$ cat src/rtl/aes_pkg.sv
// Shared definitions for the AES block-encryption control path.
// Holds the sequencer state encoding and the fixed AES widths.
`timescale 1ns/1ps
package aes_pkg;

   localparam int AES_BLOCK_W   = 128;
   localparam int ROUND_W       = 4;
   localparam int AES128_ROUNDS = 10;
   localparam int LAT_W         = 3;

   typedef enum logic [2:0] {
      S_IDLE      = 3'd0,
      S_ARK_ISSUE = 3'd1,
      S_ARK_WAIT  = 3'd2,
      S_RT_ISSUE  = 3'd3,
      S_RT_WAIT   = 3'd4,
      S_DONE      = 3'd5
   } seq_state_t;

endpackage

$ cat src/rtl/aes_latency_timer.sv
// Loadable down-counter; tc flags the last cycle of a fixed-latency wait.
`timescale 1ns/1ps
module aes_latency_timer
   import aes_pkg::*;
#(
   parameter int W = LAT_W
) (
   input  logic         clk,
   input  logic         rst,
   input  logic         load,
   input  logic [W-1:0] load_val,
   input  logic         en,
   output logic         tc
);

   logic [W-1:0] count_q;

   always_ff @(posedge clk) begin
      if (rst) begin
         count_q <= '0;
      end else if (load) begin
         count_q <= load_val;
      end else if (en && (count_q != '0)) begin
         count_q <= count_q - W'(1);
      end
   end

   // A load of N gives N wait cycles, the last one flagged here.
   assign tc = (count_q == W'(1));

endmodule

$ cat src/rtl/aes_round_sequencer.sv
// Control FSM for one AES block: alternates add-round-key and round-transform
// operations, holds the intermediate state and numbers the round keys.
`timescale 1ns/1ps
module aes_round_sequencer
   import aes_pkg::*;
#(
   parameter int NUM_ROUNDS  = AES128_ROUNDS,
   parameter int ARK_LATENCY = 1
) (
   input  logic                   clk,
   input  logic                   rst,
   input  logic                   start,
   input  logic [AES_BLOCK_W-1:0] plaintext,
   output logic                   ready,
   output logic                   busy,
   output logic                   done,
   output logic [AES_BLOCK_W-1:0] ciphertext,
   output logic                   ark_start,
   output logic [ROUND_W-1:0]     ark_round,
   output logic [AES_BLOCK_W-1:0] ark_state,
   input  logic [AES_BLOCK_W-1:0] ark_result,
   output logic                   rt_start,
   output logic                   rt_last,
   output logic [AES_BLOCK_W-1:0] rt_state,
   input  logic [AES_BLOCK_W-1:0] rt_result,
   input  logic                   rt_finish
);

   localparam logic [ROUND_W-1:0] LAST_ROUND = ROUND_W'(NUM_ROUNDS);
   localparam logic [LAT_W-1:0]   ARK_LAT    = LAT_W'(ARK_LATENCY);

   seq_state_t               fsm_q;
   logic [AES_BLOCK_W-1:0]   state_q;
   logic [ROUND_W-1:0]       round_q;
   logic                     lat_tc;

   aes_latency_timer #(.W(LAT_W)) u_ark_timer (
      .clk      (clk),
      .rst      (rst),
      .load     (fsm_q == S_ARK_ISSUE),
      .load_val (ARK_LAT),
      .en       (fsm_q == S_ARK_WAIT),
      .tc       (lat_tc)
   );

   assign ark_state = state_q;
   assign rt_state  = state_q;
   assign ark_round = round_q;
   assign ready     = (fsm_q == S_IDLE);
   assign busy      = (fsm_q != S_IDLE);

   // Pulse outputs are raised on the edge that enters their state, so each
   // is high exactly while the FSM sits in ARK_ISSUE / RT_ISSUE / DONE.
   always_ff @(posedge clk) begin
      if (rst) begin
         fsm_q      <= S_IDLE;
         state_q    <= '0;
         round_q    <= '0;
         ciphertext <= '0;
         done       <= 1'b0;
         ark_start  <= 1'b0;
         rt_start   <= 1'b0;
         rt_last    <= 1'b0;
      end else begin
         done      <= 1'b0;
         ark_start <= 1'b0;
         rt_start  <= 1'b0;
         case (fsm_q)
            S_IDLE: begin
               if (start) begin
                  state_q   <= plaintext;
                  round_q   <= '0;
                  rt_last   <= 1'b0;
                  ark_start <= 1'b1;
                  fsm_q     <= S_ARK_ISSUE;
               end
            end
            S_ARK_ISSUE: fsm_q <= S_ARK_WAIT;
            S_ARK_WAIT: begin
               if (lat_tc) begin
                  state_q <= ark_result;
                  if (round_q == LAST_ROUND) begin
                     // Final key added: publish now so ciphertext is valid with done.
                     ciphertext <= ark_result;
                     done       <= 1'b1;
                     fsm_q      <= S_DONE;
                  end else begin
                     round_q  <= round_q + ROUND_W'(1);
                     rt_start <= 1'b1;
                     rt_last  <= ((round_q + ROUND_W'(1)) == LAST_ROUND);
                     fsm_q    <= S_RT_ISSUE;
                  end
               end
            end
            S_RT_ISSUE: fsm_q <= S_RT_WAIT;
            S_RT_WAIT: begin
               if (rt_finish) begin
                  state_q   <= rt_result;
                  rt_last   <= 1'b0;
                  ark_start <= 1'b1;
                  fsm_q     <= S_ARK_ISSUE;
               end
            end
            S_DONE:  fsm_q <= S_IDLE;
            default: fsm_q <= S_IDLE;
         endcase
      end
   end

endmodule

$ cat config.mk
export PLATFORM = ihp-sg13g2
export DESIGN_NAME = aes_round_sequencer
export DESIGN_NICKNAME = d
export VERILOG_FILES = /design/src/rtl/aes_pkg.sv /design/src/rtl/aes_latency_timer.sv /design/src/rtl/aes_round_sequencer.sv
export SDC_FILE = /design/constraint.sdc
export NUM_CORES = 1
export LEC_CHECK = 0
export BUFFER_PORTS_ARGS = -buffer_cell sg13g2_buf_4
export CORE_MARGIN = 20
export CORE_UTILIZATION = 54
export CTS_CLUSTER_DIAMETER = 150
export DETAILED_ROUTE_END_ITERATION = 10
export HOLD_SLACK_MARGIN = 0.12
export PLACE_DENSITY = 0.88
export SLEW_MARGIN = 20
export SYNTH_ARGS = -nofsm -noshare
export SYNTH_HDL_FRONTEND = slang
export SYNTH_SLANG_ARGS = --single-unit
$ cat constraint.sdc
create_clock -name clk -period 3.3 [get_ports clk]
set_clock_uncertainty 0.2 [all_clocks]
set_input_delay 0.495 -clock clk [delete_from_list [all_inputs] [get_ports clk]]
set_output_delay 0.495 -clock clk [all_outputs]
set_load 0.05 [all_outputs]
==> impl_metrics.tcl, run 1 <==
set metrics [dict create \
    ys_seq_area_share_pct 44.2 \
    grt_pass1_wl_um 153000 \
    cts-resized-gates 0 \
    core_sq_um 54200 \
    cp_data_required_time_ps 3270 \
    regArea_sq_um 13200 \
    finalWirelength_um 106000 \
    yosys_register_bits 270 \
    clk_pin_slew_worst_paths_ps 30 \
    pre_cts_ws_ps 1090 \
    drtIter0Drc 1720 \
    critPathKind "flip-flop to flip-flop" \
    syn_inst 1749 \
    maxCapViolCount 0 \
    finalCriticalPeriod_ps 2200 \
    drc_errors 0 \
    cts_num_sinks 270 \
    fmax_ghz 0.455 \
    drv_slew 0 \
    cts.path.max_buffers 3 \
    slowest_delay_ps 500 \
    antenna_left 0 \
    cts_tree "done" \
    slew_headroom_pct 78.2 \
    drv_fanout 0 \
    yosys_warnings 1 \
    grt_pass1_vias 18845 \
    viasPerCell 6.80 \
    critPathCaptureType "flip-flop" \
    hold_viol 0 \
    vdd.ir_drop.worst_mv 4.27 \
    cp_top_family "simple AND/OR/NAND/NOR gates" \
    setup_viol 0 \
    die_x_um 275 \
    diodes 0 \
    path_cells "nor2b_1, buf_2, buf_1, buf_1, a221oi_1, or4_1, a21oi_1" \
    die_h_um 275 \
    start_util_pct 55.2 \
    place_hpwl_um 88100 \
    syn2layout_area_growth_pct 46.8 \
    overflow 0 \
    worst_slack_ps 1100 \
    rsz0062_at_grt "false" \
    avgRoutedWirePerCell_um 37.1 \
    hold_class "flip-flop to flip-flop" \
    cp_max_fo 8 \
    multi_input_area_sq_um 12100 \
    fin_crit_sh_pct 66.6 \
    status "finished, final reports clean" \
    place_congestion 0.645 \
    fin_tns_setup_ps 0 \
    tightest_slew_ps 546 \
    worst_ep_arrival_time_ps 2160 \
    antenna_found_initial 0 \
    mostFrequentLayoutCells "782 x buf_4, 342 x buf_1, 270 x dfrbpq_1, 270 x tiehi, 266 x a21oi_1" \
    drive_above_1_share_pct 29.6 \
    cp_common_cell "buf_1" \
    final_nets 3253 \
    cp_slowest_cell "nor2b_1" \
    cts_buffers 43 \
    grt_util_all_layers_pct 17.5 \
    synth.avg_cell_area_sq_um 17.1 \
    tapCellCount 0 \
    clk_latency_ps 300 \
    path_buf_inv 3 \
    pin_count 782 \
    fillerInstances 1995 \
    fp.dieArea_sq_um 75800 \
    route.vias.total 19512 \
    final_common_cell "buf_4" \
    p_per_area_nw_per_um2 214 \
    grt_max_degree 9 \
    drtPass1Iterations 5 \
    startpoint_type "flip-flop" \
    rows 61 \
    netlist_area_sq_um 29900 \
    synth_top_flop_cell "dfrbpq_1" \
    htree_levels 3 \
    synth.distinct_cells 31 \
    p_leak_nw 1080 \
    portBuffers 781 \
    root_buffer "buf_8" \
]
final timing paths:
kind                                    start                     endpoint  slack, ps  cells after the start
setup / recovery        fsm_q[1]$_SDFFE_PP0P_  ark_state[100]$_SDFFE_PP0P_       1100                      7
hold / removal    ciphertext[29]$_SDFFE_PP0P_  ciphertext[29]$_SDFFE_PP0P_        120                      2
setup reg to reg        fsm_q[1]$_SDFFE_PP0P_  ark_state[100]$_SDFFE_PP0P_       1100                      7
hold reg to reg   ciphertext[29]$_SDFFE_PP0P_  ciphertext[29]$_SDFFE_PP0P_        120                      2
sequential cells by signal, summed over array words and instances, names as in the netlist:
name and count:
ark_round 4, ark_start 1, u_ark_timer.count_q 3, fsm_q 3, rt_start 1, rt_last 1
ciphertext 128, ark_state 128, done 1
repair_timing:
item                                   CTS  global route
endpoints found under the hold margin   37             0
setup buffers                            0             0
hold buffers                            37             0
power by group:
| part | total (mW) | switching [mW] | internal [mW] |
|---|---|---|---|
| clock network | 2.97 | 1.01 | 1.96 |
| registers | 4.71 | 0.0991 | 4.61 |
| logic | 1.73 | 1.05 | 0.686 |
| total | 9.41 | 2.16 | 7.25 |
per-stage QoR:
stage          util, %  total power, mW  area [sq um]  cells  hold slack [ps]
2_1_floorplan        -             5.74         31900   2018             86.3
3_3_place_gp      76.2             6.40         41300   2783             95.9
3_5_place_dp      76.2             6.43         41300   2783              102
4_1_cts           81.0             9.37         43900   2870              120
5_1_grt           81.0             9.61         43900   2870              132
6_report          81.0             9.41         43900   2870              117
Yosys cell counts (10+ instances only):
cell type | n | share of area (%)
or4_1 | 130 | 6.3
buf_2 | 44 | 1.3
a221oi_1 | 259 | 13
nand3_1 | 135 | 4.1
dfrbpq_1 | 270 | 44
a21oi_1 | 266 | 8.1
buf_4 | 35 | 1.7
o21ai_1 | 262 | 7.9
buf_8 | 35 | 2.8
buf_16 | 24 | 3.6
buf_1 | 232 | 5.6
nand2_1 | 10 | 0.24
kinds of logic after synthesis:
kind of cell	Yosys count	share of synthesized area (%)
compound gates	789	28.7
buf+inv	377	15.2
flops	270	44.2
mux	1	0.0606
other cells	1	0.0243
simple gates	311	11.8
routing by layer:
| metal | track usage (%) | up-vias | routed length [um] |
|---|---|---|---|
| Metal1 | - | 8933 | - |
| Metal2 | 43.9 | 9255 | 51500 |
| Metal3 | 26.4 | 1302 | 45300 |
| Metal4 | 1.90 | 22 | 9430 |
| Metal5 | 0 | - | 241 |
layout make-up:
type,instances,area share (%)
Timing Repair Buffer,1172,33.1
Tie cell,270,4.46
Clock buffer,49,4.61
Inverter,7,0.103
Clock inverter,1,0.0165
Sequential cell,270,30.1
Multi-Input combinational cell,1101,27.6
worst register-to-register path, stage by stage (launching register included):
cell      delay [ps]
dfrbpq_1         270
nor2b_1          500
buf_2            280
buf_1            200
buf_1            210
a221oi_1         110
or4_1            210
a21oi_1           90
Power figures use the tool's default switching activity.
==> run 2, diff against run 1 <==
--- a/config.mk
+++ b/config.mk
@@ -7,11 +7,11 @@
 export LEC_CHECK = 0
 export BUFFER_PORTS_ARGS = -buffer_cell sg13g2_buf_4
 export CORE_MARGIN = 20
-export CORE_UTILIZATION = 54
+export CORE_UTILIZATION = 46
 export CTS_CLUSTER_DIAMETER = 150
 export DETAILED_ROUTE_END_ITERATION = 10
 export HOLD_SLACK_MARGIN = 0.12
-export PLACE_DENSITY = 0.88
+export PLACE_DENSITY = 0.8
 export SLEW_MARGIN = 20
 export SYNTH_ARGS = -nofsm -noshare
 export SYNTH_HDL_FRONTEND = slang
==> constraint.sdc (replaced) <==
create_clock -name clk -period 2 [get_ports clk]
set_clock_uncertainty 0.2 [all_clocks]
set_input_delay 0.3 -clock clk [delete_from_list [all_inputs] [get_ports clk]]
set_output_delay 0.3 -clock clk [all_outputs]
set_load 0.05 [all_outputs]
==> run 2 against run 1 <==
Die area up 15%. Clock power is 65% higher. Wire length rose by 8.1%. Worst setup slack lost 1100 ps. Sequential share of layout area is 2.6 points lower. Total power rose by 69%. Non-clock buffer count rose by 257. Critical path type is now primary input to flip-flop. Largest cell class unchanged.
==> impl_metrics.tcl, run 2 (synthesis results as in run 1) <==
set metrics [dict create \
    grt_max_degree 9 \
    hold_depth 2 \
    hold_class "flip-flop to flip-flop" \
    final_cell_area_sq_um 48000 \
    finalCriticalPeriod_ps 1950 \
    fp.dieArea_sq_um 87100 \
    pre_cts_ws_ps 162 \
    fillerInstances 2512 \
    final_common_cell "buf_4" \
    grt_pass1_wl_um 162000 \
    path_depth 8 \
    drc_errors 0 \
    setup_viol 0 \
    worst_ep_arrival_time_ps 1920 \
    die_x_um 295 \
    portBuffers 781 \
    route.vias.total 20717 \
    rsz0062_at_grt "true" \
    pin_count 782 \
    grt_pass1_vias 19924 \
    path_buf_inv 5 \
    antenna_found_initial 0 \
    slowest_delay_ps 400 \
    mostFrequentLayoutCells "791 x buf_4, 345 x buf_1, 270 x tiehi" \
    htree_levels 3 \
    cts_num_sinks 270 \
    cts_tree "done" \
    syn2layout_area_growth_pct 60.5 \
    place_hpwl_um 88500 \
    fmax_ghz 0.512 \
    status "finished, final reports clean" \
    critPathCaptureType "flip-flop" \
    p_leak_nw 1490 \
    worstRegToRegCells 8 \
    drv_fanout 0 \
    clk_pin_slew_worst_paths_ps 30 \
    rows 66 \
    path_cells "dlygate4sd3_1, buf_4, a221oi_1, buf_8, buf_1, buf_1, o21ai_1, a21oi_1" \
    vdd.ir_drop.worst_mv 11.5 \
    grt_util_all_layers_pct 16.3 \
    instances_no_fill 3127 \
    startpoint_type "primary input" \
    cp_slowest_cell "dlygate4sd3_1" \
    diodes 0 \
    viasPerCell 6.63 \
    final_nets 3510 \
    drtPass1Iterations 5 \
    fin_util_pct 75.5 \
    critPathKind "primary input to flip-flop" \
    multi_input_area_sq_um 12100 \
    holdWs_ps 115 \
    cp_top_family "buffers and inverters" \
    die_h_um 295 \
    regArea_sq_um 13200 \
    drv_slew 0 \
    root_buffer "buf_8" \
    cp_data_required_time_ps 1970 \
    slew_headroom_pct 85.7 \
    placed_cells 2823 \
    finalWirelength_um 115000 \
    worst_slack_ps 46.8 \
    avgRoutedWirePerCell_um 36.8 \
    fin_crit_sh_pct 97.7 \
    overflow 0 \
    tapCellCount 0 \
    core_sq_um 63600 \
    placed_area_sq_um 41900 \
    drtIter0Drc 2136 \
    clk_latency_ps 300 \
    cp_max_fo 7 \
    cp_common_cell "buf_1" \
    tightest_slew_ps 358 \
    drive_above_1_share_pct 28.6 \
    cts_buffers 43 \
    antenna_left 0 \
    hold_viol 0 \
    place_congestion 0.632 \
    maxCapViolCount 0 \
    p_per_area_nw_per_um2 332 \
    start_util_pct 47.1 \
    cts.path.max_buffers 3 \
]
## run 2: where the power goes
part           internal (mW)  switching (mW)
Combinational           1.41            1.83
Sequential              7.61           0.168
Clock                   3.23            1.68
## run 2: cell type report
type / count / share of cell area [%]
Inverter: 7 / 0.0944
Multi-Input combinational cell: 1101 / 25.3
Timing Repair Buffer: 1429 / 38.8
Tie cell: 270 / 4.08
Sequential cell: 270 / 27.5
Clock inverter: 1 / 0.0151
Clock buffer: 49 / 4.22
## run 2: metrics by stage
| stage | power [mW] | TNS (ps) |
|---|---|---|
| 3_3_place_gp | 10.6 | 0 |
| 4_1_cts | 15.8 | 0 |
| 2_1_floorplan | 9.48 | 0 |
| 6_report | 15.9 | 0 |
| 3_5_place_dp | 10.7 | 0 |
| 5_1_grt | 16.3 | -34.8 |
## run 2: path summary, 6_finish.rpt
path,start,end,slack [ps]
min,rt_last$_SDFFE_PP0P_,rt_last$_SDFFE_PP0P_,120
min reg2reg,rt_last$_SDFFE_PP0P_,rt_last$_SDFFE_PP0P_,120
max reg2reg,fsm_q[0]$_SDFFE_PP0P_,ciphertext[100]$_SDFFE_PP0P_,80
max,start,ark_state[92]$_SDFFE_PP0P_,50
## run 2: routing by layer
metal	share of wire [%]	track usage (%)	wire length, um	vias up
Metal1	-	-	-	9428
Metal2	50	41.8	58000	9824
Metal3	41	23.6	46800	1441
Metal4	8.8	2.12	10100	24
Metal5	0.11	0	132	-
## run 2: tightest hold or removal path, stage by stage, from the launching register on
cell	delay (ps)
dfrbpq_1	170
nand2b_1	40
o21ai_1	60
## run 2: repair_timing
item	CTS	global route
hold buffers	247	1
hold endpoints to repair	205	1
gates resized for setup	0	15
setup endpoints to repair	0	11
setup buffers	0	6
==> run 3, diff against run 2 <==
--- a/config.mk
+++ b/config.mk
@@ -5,14 +5,15 @@
 export SDC_FILE = /design/constraint.sdc
 export NUM_CORES = 1
 export LEC_CHECK = 0
-export BUFFER_PORTS_ARGS = -buffer_cell sg13g2_buf_4
+export BUFFER_PORTS_ARGS = -buffer_cell sg13g2_buf_2
 export CORE_MARGIN = 20
-export CORE_UTILIZATION = 46
+export CORE_UTILIZATION = 35
 export CTS_CLUSTER_DIAMETER = 150
 export DETAILED_ROUTE_END_ITERATION = 10
 export HOLD_SLACK_MARGIN = 0.12
-export PLACE_DENSITY = 0.8
+export PLACE_DENSITY = 0.63
 export SLEW_MARGIN = 20
 export SYNTH_ARGS = -nofsm -noshare
 export SYNTH_HDL_FRONTEND = slang
+export SYNTH_HIERARCHICAL = 1
 export SYNTH_SLANG_ARGS = --single-unit
==> run 3 against run 2 <==
Total power increased by 17%. Worst hold slack better by 1.0 ps. Global-route usage down 3.7 points.
==> impl_metrics.tcl, run 3 <==
set metrics [dict create \
    route.vias.total 19196 \
    cp_top_family "buffers and inverters" \
    core_sq_um 81500 \
    ys_seq_area_share_pct 45.6 \
    multi_input_area_sq_um 12300 \
    synth_area_leader_cell "dfrbpq_1" \
    synth.avg_cell_area_sq_um 16.0 \
    cts_tree "done" \
    maxCapViolCount 0 \
    synth_most_common_cell "a21oi_1" \
    overflow 0 \
    drv_fanout 0 \
    critPathKind "primary input to flip-flop" \
    rsz0062_at_grt "false" \
    pre_cts_ws_ps 83.8 \
    die_h_um 328 \
    cp_data_required_time_ps 1940 \
    vdd.ir_drop.worst_mv 7.79 \
    viasPerCell 5.83 \
    hold_class "flip-flop to flip-flop" \
    grt_pass1_vias 19142 \
    drv_slew 0 \
    fin_crit_sh_pct 99.3 \
    syn2layout_area_growth_pct 57.3 \
    status "finished, final reports clean" \
    htree_levels 3 \
    cp_max_fo 8 \
    yosys_register_bits 270 \
    slew_headroom_pct 85.4 \
    start_util_pct 35.6 \
    hold_viol 0 \
    place_hpwl_um 84500 \
    ys_top_cells_by_count "274 x a21oi_1, 270 x dfrbpq_1, 260 x nand2_1" \
    avgRoutedWirePerCell_um 33.0 \
    synth_top_flop_cell "dfrbpq_1" \
    portBuffers 781 \
    place_congestion 0.650 \
    antenna_found_initial 0 \
    antenna_left 0 \
    yosys_warnings 4 \
    final_common_cell "buf_2" \
    clk_latency_ps 280 \
    synth.distinct_cells 33 \
    grt_max_degree 9 \
    critPathCaptureType "flip-flop" \
    cts_num_sinks 270 \
    grt_util_all_layers_pct 12.7 \
    diodes 0 \
    fp.dieArea_sq_um 108000 \
    tightest_slew_ps 367 \
    mostFrequentLayoutCells "819 x buf_2, 376 x dlygate4sd3_1, 274 x a21oi_1" \
    final_nets 3673 \
    tapCellCount 0 \
    drtPass1Iterations 5 \
    startpoint_type "primary input" \
    p_leak_nw 2630 \
    die_x_um 328 \
    path_buf_inv 6 \
    drc_errors 0 \
    pin_count 782 \
    path_cells "dlygate4sd3_1, buf_2, mux2_1, a22oi_1, buf_8, buf_2, buf_1, buf_1, a21oi_1, nor2_1" \
    cts.path.max_buffers 3 \
    regArea_sq_um 13200 \
    finalWirelength_um 109000 \
    netlist_area_sq_um 29000 \
    setup_viol 0 \
    drive_above_1_share_pct 35.2 \
    cp_slowest_cell "dlygate4sd3_1" \
    slowest_delay_ps 360 \
    fin_tns_setup_ps 0 \
    finalCriticalPeriod_ps 1990 \
    clk_pin_slew_worst_paths_ps 20 \
    grt_pass1_wl_um 154000 \
    drtIter0Drc 1536 \
    p_per_area_nw_per_um2 408 \
    worst_slack_ps 13.7 \
    root_buffer "buf_16" \
    worst_ep_arrival_time_ps 1930 \
    cts_buffers 43 \
    syn_inst 1818 \
    synthTopCellsByArea "dfrbpq_1 46%, a21oi_1 8.6%, a221oi_1 6.5%" \
    fmax_ghz 0.503 \
    fillerInstances 4377 \
    synth_top_area_share_pct 45.6 \
    rows 75 \
]
==> run 3: cell types whose count changed in the layout (fill, tap and decap cells not counted), sizes merged, moves of 5 or more <==
cell,change
buf,-96
o21ai,-256
nor2,+133
or4,-128
nand2,+381
inv,+5
nand3,-131
a221oi,-129
dlygate4sd3,+128
a22oi,+131
a21oi,+128
==> run 3: stage by stage <==
| step | hold slack, ps | total power [mW] | util [%] | area (sq um) | instances |
|---|---|---|---|---|---|
| 6_report | 116 | 18.6 | 56.0 | 45600 | 3290 |
| 5_1_grt | 127 | 19.2 | 56.0 | 45600 | 3290 |
| 4_1_cts | 120 | 18.5 | 55.9 | 45500 | 3284 |
| 3_5_place_dp | 96.4 | 12.7 | 45.6 | 37200 | 2858 |
| 3_3_place_gp | 88.7 | 12.7 | 45.6 | 37100 | 2857 |
| 2_1_floorplan | 106 | 11.2 | - | 31000 | 2088 |
==> run 3: worst reg2reg max path: cells and delay by family (launching register included) <==
family | cells | stage delay, ps
AO/OA/AOI/OAI | 1 | 60
flip-flops | 1 | 270
AND/OR/NAND/NOR | 4 | 580
buffers and inverters | 3 | 660
==> run 3: kinds of logic (layout without fill, tap and decap cells) <==
| group | Yosys count | count (layout) | share of synthesized area (%) |
|---|---|---|---|
| mux | 1 | 1 | 0.0626 |
| simple gates | 561 | 561 | 16.1 |
| flops | 270 | 270 | 45.6 |
| compound gates | 662 | 662 | 26.2 |
| other cells | 3 | 273 | 0.0751 |
| buf+inv | 321 | 1523 | 12.0 |
==> run 3: path summary, 6_finish.rpt <==
kind	startpoint	to	slack, ps	depth (start not counted)
hold / removal	ciphertext[94]$_SDFFE_PP0P_	ciphertext[94]$_SDFFE_PP0P_	120	2
setup reg to reg	fsm_q[0]$_SDFFE_PP0P_	ciphertext[104]$_SDFFE_PP0P_	120	8
hold reg to reg	ciphertext[94]$_SDFFE_PP0P_	ciphertext[94]$_SDFFE_PP0P_	120	2
setup / recovery	start	ark_state[98]$_SDFFE_PP0P_	10	10
==> run 3: routing by layer <==
layer   up-vias  GRT usage (%)  wire length, um
Metal3      951           19.1            45800
Metal2     9011           31.7            55200
Metal5        -         0.0318               71
Metal4        4           1.36             7590
Metal1     9230              -                -
==> run 3: repair_timing <==
| action | CTS | global route |
|---|---|---|
| gates cloned | 0 | 0 |
| gates resized for setup | 1 | 13 |
| endpoints found under the hold margin | 245 | 0 |
| setup buffers | 0 | 6 |
| hold buffers | 376 | 0 |
| pin swaps | 0 | 4 |
| endpoints found under the setup margin | 1 | 32 |
==> run 3: power by group <==
group          total [mW]  internal (mW)  switching (mW)
sequential           8.19           7.91           0.282
combinational        5.05           1.74            3.31
clock                5.35           3.56            1.79
total                18.6           13.2            5.38
==> run 3: cell type report <==
type | count | share of cell area, %
clock buffers | 49 | 4.87
clock inverters | 1 | 0.0159
flip-flops and latches | 270 | 29.0
tie cells | 273 | 4.34
repair buffers | 1461 | 34.7
multi-input cells | 1224 | 27.0
inverters | 12 | 0.159
